$ cat src/rtl/fp_unit_issuer.sv
// fp_unit_issuer: valid/ready front end for a fixed-latency FP unit driven by go/done triggers.
// Tags ride an in-order FIFO beside the unit; occupancy credits keep the response FIFO from overflowing.
module fp_unit_issuer #(
  parameter int LATENCY = 14,
  parameter int DEPTH   = 16,
  parameter int WIDTH   = 32,
  parameter int TAG_W   = 4
) (
  input  logic                         clock,
  input  logic                         reset,
  input  logic                         req_valid,
  output logic                         req_ready,
  input  logic [WIDTH-1:0]             req_a,
  input  logic [WIDTH-1:0]             req_b,
  input  logic [TAG_W-1:0]             req_tag,
  output logic                         fu_go,
  output logic [WIDTH-1:0]             fu_a,
  output logic [WIDTH-1:0]             fu_b,
  input  logic                         fu_done,
  input  logic [WIDTH-1:0]             fu_result,
  output logic                         resp_valid,
  input  logic                         resp_ready,
  output logic [WIDTH-1:0]             resp_result,
  output logic [TAG_W-1:0]             resp_tag,
  output logic [$clog2(DEPTH+1)-1:0]   occupancy,
  output logic                         err
);
  localparam int PTR_W = $clog2(DEPTH);
  localparam int CNT_W = $clog2(DEPTH + 1);
  localparam logic [CNT_W-1:0] CNT_FULL = CNT_W'(DEPTH);
  localparam logic [CNT_W-1:0] CNT_ONE  = CNT_W'(1);
  localparam logic [PTR_W-1:0] PTR_ONE  = PTR_W'(1);

  if (DEPTH < 2 || (DEPTH & (DEPTH - 1)) != 0 || LATENCY < 1) begin : g_bad_params
    $error("fp_unit_issuer: DEPTH must be a power of 2 >= 2 and LATENCY >= 1");
  end

  logic             rdy_en_q, rdy_en_d;
  logic             fu_go_q, fu_go_d;
  logic [WIDTH-1:0] fu_a_q, fu_a_d, fu_b_q, fu_b_d;
  logic [TAG_W-1:0] tag_mem_q [DEPTH];
  logic [TAG_W-1:0] tag_mem_d [DEPTH];
  logic [PTR_W-1:0] tag_wr_q, tag_wr_d, tag_rd_q, tag_rd_d;
  logic [CNT_W-1:0] tag_cnt_q, tag_cnt_d;
  logic [WIDTH-1:0] rsp_res_q [DEPTH];
  logic [WIDTH-1:0] rsp_res_d [DEPTH];
  logic [TAG_W-1:0] rsp_tag_q [DEPTH];
  logic [TAG_W-1:0] rsp_tag_d [DEPTH];
  logic [PTR_W-1:0] rsp_wr_q, rsp_wr_d, rsp_rd_q, rsp_rd_d;
  logic [CNT_W-1:0] rsp_cnt_q, rsp_cnt_d;
  logic [CNT_W-1:0] occ_q, occ_d;
  logic             err_q, err_d;
  logic             accept, capture, pop;

  // rdy_en_q keeps req_ready low for the first cycle out of reset
  assign req_ready  = rdy_en_q && (occ_q < CNT_FULL);
  assign resp_valid = (rsp_cnt_q != '0);
  assign accept     = req_valid && req_ready;
  assign capture    = fu_done && (tag_cnt_q != '0);
  assign pop        = resp_valid && resp_ready;

  always_comb begin
    rdy_en_d  = 1'b1;
    fu_go_d   = accept;
    fu_a_d    = accept ? req_a : fu_a_q;
    fu_b_d    = accept ? req_b : fu_b_q;
    tag_mem_d = tag_mem_q;
    tag_wr_d  = tag_wr_q;
    tag_rd_d  = tag_rd_q;
    tag_cnt_d = tag_cnt_q;
    rsp_res_d = rsp_res_q;
    rsp_tag_d = rsp_tag_q;
    rsp_wr_d  = rsp_wr_q;
    rsp_rd_d  = rsp_rd_q;
    rsp_cnt_d = rsp_cnt_q;
    occ_d     = occ_q;
    // a done with nothing outstanding is dropped and latched as an error
    err_d     = err_q || (fu_done && (tag_cnt_q == '0));

    if (accept) begin
      tag_mem_d[tag_wr_q] = req_tag;
      tag_wr_d            = tag_wr_q + PTR_ONE;
    end
    if (capture) begin
      tag_rd_d            = tag_rd_q + PTR_ONE;
      rsp_res_d[rsp_wr_q] = fu_result;
      rsp_tag_d[rsp_wr_q] = tag_mem_q[tag_rd_q];
      rsp_wr_d            = rsp_wr_q + PTR_ONE;
    end
    if (pop) begin
      rsp_rd_d = rsp_rd_q + PTR_ONE;
    end

    case ({accept, capture})
      2'b10:   tag_cnt_d = tag_cnt_q + CNT_ONE;
      2'b01:   tag_cnt_d = tag_cnt_q - CNT_ONE;
      default: tag_cnt_d = tag_cnt_q;
    endcase
    case ({capture, pop})
      2'b10:   rsp_cnt_d = rsp_cnt_q + CNT_ONE;
      2'b01:   rsp_cnt_d = rsp_cnt_q - CNT_ONE;
      default: rsp_cnt_d = rsp_cnt_q;
    endcase
    case ({accept, pop})
      2'b10:   occ_d = occ_q + CNT_ONE;
      2'b01:   occ_d = occ_q - CNT_ONE;
      default: occ_d = occ_q;
    endcase
  end

  always_ff @(posedge clock or posedge reset) begin
    if (reset) begin
      rdy_en_q  <= 1'b0;
      fu_go_q   <= 1'b0;
      fu_a_q    <= '0;
      fu_b_q    <= '0;
      tag_mem_q <= '{default: '0};
      tag_wr_q  <= '0;
      tag_rd_q  <= '0;
      tag_cnt_q <= '0;
      rsp_res_q <= '{default: '0};
      rsp_tag_q <= '{default: '0};
      rsp_wr_q  <= '0;
      rsp_rd_q  <= '0;
      rsp_cnt_q <= '0;
      occ_q     <= '0;
      err_q     <= 1'b0;
    end else begin
      rdy_en_q  <= rdy_en_d;
      fu_go_q   <= fu_go_d;
      fu_a_q    <= fu_a_d;
      fu_b_q    <= fu_b_d;
      tag_mem_q <= tag_mem_d;
      tag_wr_q  <= tag_wr_d;
      tag_rd_q  <= tag_rd_d;
      tag_cnt_q <= tag_cnt_d;
      rsp_res_q <= rsp_res_d;
      rsp_tag_q <= rsp_tag_d;
      rsp_wr_q  <= rsp_wr_d;
      rsp_rd_q  <= rsp_rd_d;
      rsp_cnt_q <= rsp_cnt_d;
      occ_q     <= occ_d;
      err_q     <= err_d;
    end
  end

  assign fu_go       = fu_go_q;
  assign fu_a        = fu_a_q;
  assign fu_b        = fu_b_q;
  assign resp_result = rsp_res_q[rsp_rd_q];
  assign resp_tag    = rsp_tag_q[rsp_rd_q];
  assign occupancy   = occ_q;
  assign err         = err_q;

endmodule
$ cat config.mk
export PLATFORM = ihp-sg13g2
export DESIGN_NAME = fp_unit_issuer
export DESIGN_NICKNAME = d
export VERILOG_FILES = /design/src/rtl/fp_unit_issuer.sv
export SDC_FILE = /design/constraint.sdc
export NUM_CORES = 1
export LEC_CHECK = 0
export BUFFER_PORTS_ARGS = -buffer_cell sg13g2_buf_1
export CAP_MARGIN = 30
export CORE_MARGIN = 24
export CORE_UTILIZATION = 50
export DETAILED_ROUTE_END_ITERATION = 6
export PLACE_DENSITY = 0.7
export REMOVE_ABC_BUFFERS = 1
export SYNTH_ARGS = -nofsm -noshare
export SYNTH_HDL_FRONTEND = slang
export SYNTH_SLANG_ARGS = --single-unit
$ cat constraint.sdc
create_clock -name clock -period 28.6 [get_ports clock]
set_clock_uncertainty 0.15 [all_clocks]
set_input_delay 5.72 -clock clock [delete_from_list [all_inputs] [get_ports clock]]
set_output_delay 5.72 -clock clock [all_outputs]
set_load 0.01 [all_outputs]
### Yosys cells after proc, flatten, opt, wreduce, memory -nomap -nowiden

Cells that the tools add are included.

| cells by class | value |
|---|---|
| add/subtract/negate cells | 10 |
| order comparisons | 7 |
| equal/unequal tests | 6 |
| muxes and demuxes | 21 |
| bitwise gates (word level) | 4 |
| reduce and logical (&&, ||, !) cells | 14 |

Operators by type and width:

| cell | count |
|---|---|
| $bwmux 512 | 1 |
| $bmux 32 s4 | 1 |
| $bwmux 64 | 2 |
| $demux 32 s4 | 1 |
| $mux 32 | 3 |
| $bmux 4 s4 | 2 |
| $demux 4 s4 | 2 |
| $pmux 5 s2 | 3 |
| $mux 4 | 6 |
| $ge 5x5->1 const B | 4 |
| $not 4->5 | 4 |
| $add 4x1->4 const B | 4 |
| $add 5x1->5 const B | 3 |
| $sub 5x1->5 const B | 3 |
| $lt 5x1->1 const B | 2 |
| $reduce_bool 5->1 | 2 |
| $logic_and 1x1->1 | 7 |
| $eq 2x1->1 const B | 3 |
| $eq 2x2->1 const B | 3 |
| $reduce_bool 2->1 | 3 |
| $logic_not 5->1 | 1 |
| $lt 5x5->1 const B | 1 |
| $logic_or 1x1->1 | 1 |

| storage, ports and cells | value |
|---|---|
| bits in registers | 738 |
| output and inout bits | 109 |
| logic and storage cells | 122 |

### Depth between registers and ports, before layout

Gate-level depths: netlist (run 1).

| depth | value |
|---|---|
| depth in word-level cells | 6 |
| gate-level depth with buffers | 10 |
| mapped depth without buffers | 5 |

### Least setup slack after synthesis (run 1)

No wires, ideal clock.

| timing | value |
|---|---|
| path kind | reg2out |
| start | register rsp_rd_q[0] |
| end | output port resp_result[12] |
| arrival time | 1.191 ns |
| path slack | 21.539 ns |
| cell stages (with the launch flop) | 7 |
| path buffers | 4 |
| path through | dfrbpq_1 -> buf_2 -> buf_4 -> buf_4 -> buf_2 -> mux4_1 -> mux4_1 |

| on the way | value |
|---|---|
| cells in the longest elaborated chain, start to end | 4 |

Ends and longest elaborated chain:

| element | RTL line | text |
|---|---|---|
| from (decl) | 49 | `logic [PTR_W-1:0] rsp_wr_q, rsp_wr_d, rsp_rd_q, rsp_rd_d;` |
| from (signal assigned) | 140 | `rsp_rd_q <= rsp_rd_d;` |
| $not 4->5 (implied by the code) | 150 | `assign resp_result = rsp_res_q[rsp_rd_q];` |
| $bmux 32 s4 | 150 |  |
| $mux 32 (implied by the code) (2 in a row) | 150 |  |
| to (decl) | 23 | `output logic [WIDTH-1:0] resp_result,` |

Every way passes these cells. The select of a mux whose other input is x is not followed.

### Final worst setup path (run 1)

| timing | value |
|---|---|
| start | register rsp_rd_q[0] |
| end | output port resp_result[1] |

Same word-level chain as after synthesis.

==> results of run 1 <==
## cell families after synthesis
logic type | after synthesis | synth area share
multiplexers | 903 | 0.3236
flip-flops | 738 | 0.5892
buffers and inverters | 254 | 0.04755
AND/OR/NAND/NOR | 145 | 0.02153
AO/OA/AOI/OAI | 72 | 0.01117
XOR/XNOR | 29 | 0.006860
other | 1 | 0.0001183
## power groups by stage
stage	Clock [mW]	Sequential, mW	Combinational [mW]
2_1_floorplan	0	2.32	0.986
5_1_grt	0.918	2.25	1.16
6_report	0.882	2.22	1.08
3_3_place_gp	0	2.21	1.07
3_5_place_dp	0	2.22	1.09
4_1_cts	0.882	2.22	1.09
## cell usage after synthesis, types with 4 or more instances
library cell / count / area share
mux4_1: 174 / 0.11
o21ai_1: 29 / 0.0043
mux2_1: 729 / 0.22
nor2b_1: 28 / 0.0041
xnor2_1: 27 / 0.0064
nand3_1: 6 / 0.00089
a22oi_1: 5 / 0.00088
nor3_1: 4 / 0.00059
buf_4: 42 / 0.0099
nand2b_1: 7 / 0.0010
buf_2: 40 / 0.0059
nor4_1: 4 / 0.00071
nor4_2: 5 / 0.0018
buf_1: 120 / 0.014
dfrbpq_1: 738 / 0.59
nand4_1: 4 / 0.00071
nor2_1: 34 / 0.0040
a21oi_1: 33 / 0.0049
inv_1: 12 / 0.0011
nand2_1: 36 / 0.0043
buf_8: 37 / 0.014
## worst max-delay path: cells and delay by family (launching register included)
family / cells / cell delay [ns]
buffers and inverters: 7 / 1.94
DFF: 1 / 0.21
muxes: 2 / 0.53
## cell type report
cell class / count / share of cell area
Clock buffer: 114 / 0.07611
Inverter: 12 / 0.0009614
Multi-Input combinational cell: 1149 / 0.3280
Sequential cell: 738 / 0.5321
Tie cell: 1 / 0.0001068
Timing Repair Buffer: 587 / 0.06270
## per-layer routing
layer   global-route usage  up-vias  wire length (microns)
Metal5                   0        -                      0
Metal3              0.1533      202                  52640
Metal2              0.2079     9230                  56700
Metal4           0.0007617        0                   1105
Metal1                   -     9513                      -
## sequential cells by signal, summed over array words and instances (netlist names), 5 cells and up
name	count
fu_a	32
occupancy	5
rsp_res_q	512
tag_mem_q	64
tag_cnt_q	5
rsp_cnt_q	5
rsp_tag_q	64
fu_b	32
## worst paths after layout
check,end,slack [ns],cells after the start,startpoint
worst max-delay path,resp_result[1],19.70,9,rsp_rd_q[0]
worst min-delay path,tag_rd_q[3],0.13,1,tag_rd_q[3]
worst max register to register,rsp_res_q[40],25.80,8,tag_cnt_q[0]
worst min register to register,tag_rd_q[3],0.13,1,tag_rd_q[3]
max in group asynchronous,rsp_res_q[298],20.91,10,reset
min in group asynchronous,tag_mem_q[35],5.56,2,reset
## metrics by stage
stage	area (sq um)	hold WS [ns]	worst slack (ns)	cells	power (mW)
3_3_place_gp	62770	0.1220	20.08	2487	3.282
4_1_cts	67940	0.1357	19.65	2601	4.194
6_report	67940	0.1287	19.70	2601	4.178
2_1_floorplan	58510	0.1105	10.15	1900	3.308
3_5_place_dp	62770	0.1277	20.04	2487	3.314
5_1_grt	67940	0.1524	19.54	2601	4.334
## layout by cell type (no fill, tap or decap), drive strengths merged
cell type  netlist  layout
or4              2       2
dfrbpq         738     738
nand3            6       6
mux4           174     174
xor2             2       2
o21ai           29      29
tiehi            1       1
nor4             9       9
xnor2           27      27
a21oi           34      34
nand2           36      36
and4             2       2
and3             1       1
nand2b           7       7
buf            242     701
nor2b           28      28
nand4            4       4
and2             3       3
nor3             6       6
nand3b           3       3
mux2           729     729
inv             12      12
nor2            34      34
a22oi            5       5
or3              1       1
a21o             2       2
or2              3       3
a221oi           2       2
==> results_dict.tcl, run 1 <==
set metrics [dict create \
    hpwl_microns 80750 \
    cp_cell_sequence "buf_1 -> buf_1 -> buf_1 -> buf_1 -> buf_1 -> buf_1 -> mux4_1 -> mux4_1 -> buf_1" \
    ioPinCount 214 \
    n_fill_cell 5725 \
    yosys_warnings 1 \
    p_int_mw 3.278 \
    cts_post_setup_buffers_inserted 0 \
    startpoint_type "flip-flop" \
    critical_path.slowest_cell "buf_1" \
    tap_cells 0 \
    synth.distinct_cells 35 \
    post-route-period-util 0.3112 \
    cts.sinks 738 \
    timing.critical_path.mode_cell "buf_1" \
    core_sq_um 121700 \
    port_buffers 213 \
    p_clk_frac 0.211 \
    syn_area_sq_um 61360 \
    ys_seq_elements 738 \
    crit_arrival_ns 3.03 \
    grt_max_degree 17 \
    tightest_slew_ns 0.6078 \
    grt.overflow.total 0 \
    multi_input_area_sq_um 22280 \
    hold_path_class "flip-flop to flip-flop" \
    slowest_delay_ns 0.37 \
    p_leak_nw 3922 \
    slew_headroom 0.7576 \
    cap_violations 0 \
    pwr-share-comb 0.259 \
    die_area_sq_um 158700 \
    die_w_microns 398.3 \
    initial_utilization 0.5043 \
    drv_fanout 1 \
    synthFlopType "dfrbpq_1" \
    die_y_microns 398.3 \
    track_usage 0.08928 \
    first_global_vias 21380 \
    pwr-share-seq 0.530 \
    drv_slew 0 \
    nets 2704 \
    num_rows 92 \
    clk_pin_slew_ns 0.02 \
    totalWireLength_microns 110500 \
    drc 0 \
    seqCellArea_sq_um 36150 \
    end_kind "output pin" \
    p_sw_mw 0.8970 \
    grt_pass1_wl_microns 167000 \
    fin_util 0.5583 \
    violations "max-fanout violations" \
    via_per_inst 7.284 \
    holdBufCountCts 0 \
    area_delta_synth_final_pct 10.72 \
    cts_tree "built" \
    status "complete, but fails checks" \
    syn_inst 2142 \
    rsz0062_at_grt "no" \
    dr.pass1.iters 4 \
    drt_iter0_drc 771 \
    period_minus_slack_ns 8.901 \
    syn_area_per_cell_sq_um 28.65 \
    setup_violations 0 \
    cts_made_buffers 110 \
    clockBufferDepth 3 \
    insertedDiodeCount 0 \
    hold_viol 0 \
    insertion_delay_ns 0.34 \
    yosysSeqAreaShare 0.5892 \
    antenna_found_initial 0 \
    htreeDepth 4 \
    swShare 0.2147 \
    num_vias 18950 \
    path_max_fanout 8 \
    vdd_drop_max_mv 0.6520 \
    drive_gt1_frac 0.04691 \
    p_per_area_nw_per_um2 61.50 \
    avgRoutedWirePerCell_microns 42.46 \
    worstSetupPathType "flip-flop to output pin" \
    setup_tns_ns 0 \
    cts_root_buf "buf_16" \
    crit_required_ns 22.73 \
    globalplace.congestion 0.5761 \
    drtAntennaViolNets 0 \
    ctsResizeCount 0 \
    max_freq_ghz 0.1123 \
]
(Power assumes the default switching activity.)
==> run 2, diff against run 1 <==
Clock period 28.6 ns to 8.9 ns, I/O delays scaled along.
==> run 2 against run 1 <==
Against the previous run: the run still ends with max-fanout violations unresolved; combinational power grew to 3.2 times the previous value; register-to-register slack worse by 20 ns; sequential power grew to 3.2 times the previous value.
==> results_dict.tcl, run 2 (synthesis gave the netlist of run 1 again) <==
set metrics [dict create \
    status "complete, but fails checks" \
    violations "max-fanout violations" \
    reg_top3 "rsp_res_q: 512 flops, rsp_tag_q: 64 flops, tag_mem_q: 64 flops" \
    startpoint_type "flip-flop" \
    cts_root_buf "buf_16" \
    multi_input_area_sq_um 22280 \
    hpwl_microns 81360 \
    crit_arrival_ns 2.92 \
    metal3_length_microns 52600 \
    holdBufCountCts 0 \
    p_leak_nw 3910 \
    drt_iter0_drc 756 \
    grt_max_degree 17 \
    area_delta_synth_final_pct 10.73 \
    final_cell_mix "738 x dfrbpq_1, 729 x mux2_1, 587 x buf_1" \
    num_rows 92 \
    crit_required_ns 6.97 \
    rsz0062_at_grt "no" \
    worstSetupPathType "flip-flop to output pin" \
    largest_reg_flops 512 \
    htreeDepth 4 \
    regMostFlops "rsp_res_q" \
    clk_pin_slew_ns 0.02 \
    setup_tns_ns 0 \
    avgRoutedWirePerCell_microns 42.62 \
    totalWireLength_microns 110900 \
    drive_gt1_frac 0.04691 \
    ioPinCount 214 \
    max_freq_ghz 0.2060 \
    layout_commonest_cell "dfrbpq_1" \
    die_area_sq_um 158700 \
    path_max_fanout 8 \
    drv_slew 0 \
    clockBufferDepth 3 \
    ctsResizeCount 0 \
    rr_startpoint "tag_cnt_q[0]" \
    seqCellArea_sq_um 36150 \
    drc 0 \
    slew_headroom 0.7178 \
    num_vias 18890 \
    port_buffers 213 \
    cts_post_setup_buffers_inserted 0 \
    hold_viol 0 \
    insertion_delay_ns 0.34 \
    n_fill_cell 5763 \
    drv_fanout 1 \
    cap_violations 0 \
    grt.overflow.total 0 \
    initial_utilization 0.5043 \
    fin_util 0.5584 \
    wl_metal2_microns 57600 \
    post-route-period-util 0.5453 \
    cts_made_buffers 110 \
    vdd_drop_max_mv 2.942 \
    worst-r2r-setup-slack_ns 6.04 \
    period_minus_slack_ns 4.853 \
    tap_cells 0 \
    die_y_microns 398.3 \
    grt_pass1_wl_microns 167600 \
    cts.sinks 738 \
    reg2reg_to "rsp_res_q[195]" \
    core_sq_um 121700 \
    r2r_cells 8 \
    hp-start "tag_rd_q[3]" \
    dr.pass1.iters 5 \
    hold_end "tag_rd_q[3]" \
    nets 2704 \
    first_global_vias 21380 \
    end_kind "output pin" \
    wl_metal4_microns 687 \
    track_usage 0.08970 \
    tightest_slew_ns 0.7075 \
    whs_path_depth 1 \
    via_per_inst 7.261 \
    setup_violations 0 \
    finalPower_mw 13.44 \
    antenna_found_initial 0 \
    globalplace.congestion 0.5781 \
    die_w_microns 398.3 \
    instances_no_fill 2602 \
    post-place-cells 2487 \
    hold_path_class "flip-flop to flip-flop" \
    cts_tree "built" \
    drtAntennaViolNets 0 \
    p_per_area_nw_per_um2 197.7 \
]
[run 2: report_power, final]
group / internal, mW / switching [mW] / total [mW]
Sequential: 6.56 / 0.566 / 7.13
Clock: 1.86 / 0.959 / 2.82
Combinational: 2.11 / 1.37 / 3.48
Total: 10.5 / 2.90 / 13.4
[run 2: layout make-up]
cell class,instances,area share
multi-input cells,1149,0.3280
flip-flops and latches,738,0.5321
clock buffers,114,0.07610
inverters,12,0.0009613
repair buffers,587,0.06270
diodes,1,0.00008011
tie cells,1,0.0001068
[run 2: critical path, stage by stage, from the launching register on]
cell and delay (ns):
dfrbpq_1 0.28, buf_1 0.24, buf_1 0.27, buf_1 0.38, buf_1 0.40, buf_1 0.34, mux4_1 0.29, nor2b_1 0.08
a21oi_1 0.08, o21ai_1 0.09, buf_1 0.12
[run 2: stage by stage]
step           setup slack, ns  area [sq um]  hold WS (ns)
2_1_floorplan           -5.607         58510        0.1105
3_3_place_gp             4.487         62770        0.1240
3_5_place_dp             4.393         62770        0.1321
4_1_cts                  3.966         67940        0.1387
5_1_grt                  3.787         67940        0.1499
6_report                 4.047         67950        0.1392
[run 2: worst max-delay path by stage]
stage / startpoint / end / slack (ns) / depth (start not counted)
floorplan: reset / err / -5.61 / 1
global placement: rsp_rd_q[0] / resp_result[3] / 4.49 / 10
detailed placement: rsp_rd_q[0] / resp_result[3] / 4.39 / 10
CTS: rsp_rd_q[0] / resp_result[3] / 3.97 / 10
global route: rsp_rd_q[0] / resp_result[3] / 3.79 / 10
finish: rsp_rd_q[0] / resp_result[3] / 4.05 / 10
[run 2: metal layers]
metal	track usage	part of all wire
Metal5	0	0.000063
Metal4	0	0.0062
Metal2	0.2097	0.52
Metal3	0.1540	0.47
==> run 3, diff against run 2 <==
Clock period 8.9 ns to 4.7 ns, I/O delays scaled along.
==> run 3 against run 2 <==
Against the previous run: the flow still finishes with violations (max-fanout violations); power is 90% higher; global-route usage hardly changed; die area is the same; critical path type unchanged; highest routed layer is now Metal4.
==> results_dict.tcl, run 3 (synthesis gave the netlist of run 1 again) <==
set metrics [dict create \
    final_cell_mix "738 x dfrbpq_1, 729 x mux2_1, 587 x buf_1" \
    violations "max-fanout violations" \
    instances_no_fill 2614 \
    grt_max_degree 17 \
    num_vias 19010 \
    track_usage 0.08962 \
    worstSetupPathType "flip-flop to output pin" \
    regMostFlops "rsp_res_q" \
    use_metal4 0 \
    die_w_microns 398.3 \
    drv_fanout 1 \
    largest_reg_flops 512 \
    hold_path_class "flip-flop to flip-flop" \
    dr.pass1.iters 4 \
    insertion_delay_ns 0.34 \
    first_global_vias 21420 \
    seqCellArea_sq_um 36150 \
    die_area_sq_um 158700 \
    reg_top3 "rsp_res_q: 512 flops, rsp_tag_q: 64 flops, tag_mem_q: 64 flops" \
    startpoint_type "flip-flop" \
    vdd_drop_max_mv 7.232 \
    wl_metal4_microns 734 \
    num_rows 92 \
    drc 0 \
    setup_violations 0 \
    crit_arrival_ns 2.25 \
    antenna_found_initial 0 \
    ioPinCount 214 \
    post-route-period-util 0.7100 \
    via_per_inst 7.274 \
    pwr-share-comb 0.260 \
    hpwl_microns 81870 \
    end_kind "output pin" \
    drt_iter0_drc 809 \
    nets 2717 \
    clk_pin_slew_ns 0.02 \
    initial_utilization 0.5043 \
    finalHoldWorstSlack_ns 0.1306 \
    drv_slew 0 \
    slew_headroom 0.7071 \
    grt.metal3_usage 0.1572 \
    totalWireLength_microns 110900 \
    globalplace.congestion 0.5788 \
    grt.overflow.total 0 \
    die_y_microns 398.3 \
    cp_cell_sequence "buf_1 -> buf_1 -> buf_1 -> mux4_1 -> mux4_1 -> buf_1" \
    port_buffers 213 \
    metal3_length_microns 54080 \
    tightest_slew_ns 0.7344 \
    pwr-share-seq 0.530 \
    drtAntennaViolNets 0 \
    wl_metal2_microns 56110 \
    post-place-cells 2500 \
    status "complete, but fails checks" \
    hold_viol 0 \
    tap_cells 0 \
    final_area_sq_um 68070 \
    p_leak_nw 3912 \
    finalPower_mw 25.46 \
    top_usage_layer "Metal2" \
    clockBufferDepth 3 \
    insertedDiodeCount 0 \
    use_metal2 0.2054 \
    critical_path.slowest_cell "buf_1" \
    n_fill_cell 5738 \
    period_minus_slack_ns 3.337 \
    fin_util 0.5593 \
    p_int_mw 19.96 \
    placed_cell_area_sq_um 62890 \
    htreeDepth 4 \
    cts_made_buffers 110 \
    rsz0062_at_grt "no" \
    multi_input_area_sq_um 22280 \
    holdBufCountCts 0 \
    slowest_delay_ns 0.35 \
    cts_post_setup_buffers_inserted 0 \
    p_sw_mw 5.501 \
    max_freq_ghz 0.2997 \
    crit_required_ns 3.61 \
    cap_violations 0 \
    cts_root_buf "buf_16" \
    cts.sinks 738 \
    path_max_fanout 8 \
    ctsResizeCount 0 \
    p_clk_frac 0.210 \
    grt_pass1_wl_microns 167000 \
    area_delta_synth_final_pct 10.92 \
    avgRoutedWirePerCell_microns 42.44 \
    layout_commonest_cell "dfrbpq_1" \
    drive_gt1_frac 0.05164 \
    timing.critical_path.mode_cell "buf_1" \
    p_per_area_nw_per_um2 374.1 \
    core_sq_um 121700 \
    swShare 0.2161 \
    cts_tree "built" \
]
==> run 3: worst paths after layout <==
check                            endpoint         start  cells past startpoint  slack (ns)
max in group asynchronous  rsp_res_q[344]         reset                      7        2.27
min in group asynchronous   rsp_tag_q[61]         reset                      3        1.06
setup / recovery           resp_result[1]   rsp_rd_q[0]                      6        1.36
hold reg to reg               tag_rd_q[3]   tag_rd_q[3]                      1        0.13
hold / removal                tag_rd_q[3]   tag_rd_q[3]                      1        0.13
setup reg to reg           rsp_res_q[456]  tag_cnt_q[0]                      7        2.29
==> run 3: power by group through the flow <==
| stage | clock [mW] | combinational [mW] | sequential, mW |
|---|---|---|---|
| 5_1_grt | 5.59 | 7.10 | 13.7 |
| 6_report | 5.34 | 6.61 | 13.5 |
| 3_5_place_dp | 0 | 6.65 | 13.6 |
| 3_3_place_gp | 0 | 6.55 | 13.5 |
| 2_1_floorplan | 0 | 6.00 | 14.1 |
| 4_1_cts | 5.37 | 6.68 | 13.5 |
==> run 3: routing by layer <==
metal	share of wire	up-vias
Metal5	0	-
Metal3	0.49	149
Metal4	0.0066	0
Metal1	-	9522
Metal2	0.51	9343
==> run 3: metrics by stage <==
step / setup TNS [ns] / setup slack, ns
global placement: 0 / 1.556
detailed placement: 0 / 1.481
floorplan: -6686.31 / -8.967
finish: 0 / 1.363
global route: 0 / 1.206
CTS: 0 / 1.282
==> run 3: final cells by class <==
class	instances	area share
repair buffers	600	0.06440
tie cells	1	0.0001066
clock buffers	114	0.07597
multi-input cells	1149	0.3274
inverters	12	0.0009596
flip-flops and latches	738	0.5312
==> run 3: critical path: cells and delay by family, from the launching register on <==
kind	cells	cell delay, ns
buffers and inverters	4	1.13
DFF	1	0.26
muxes	2	0.51
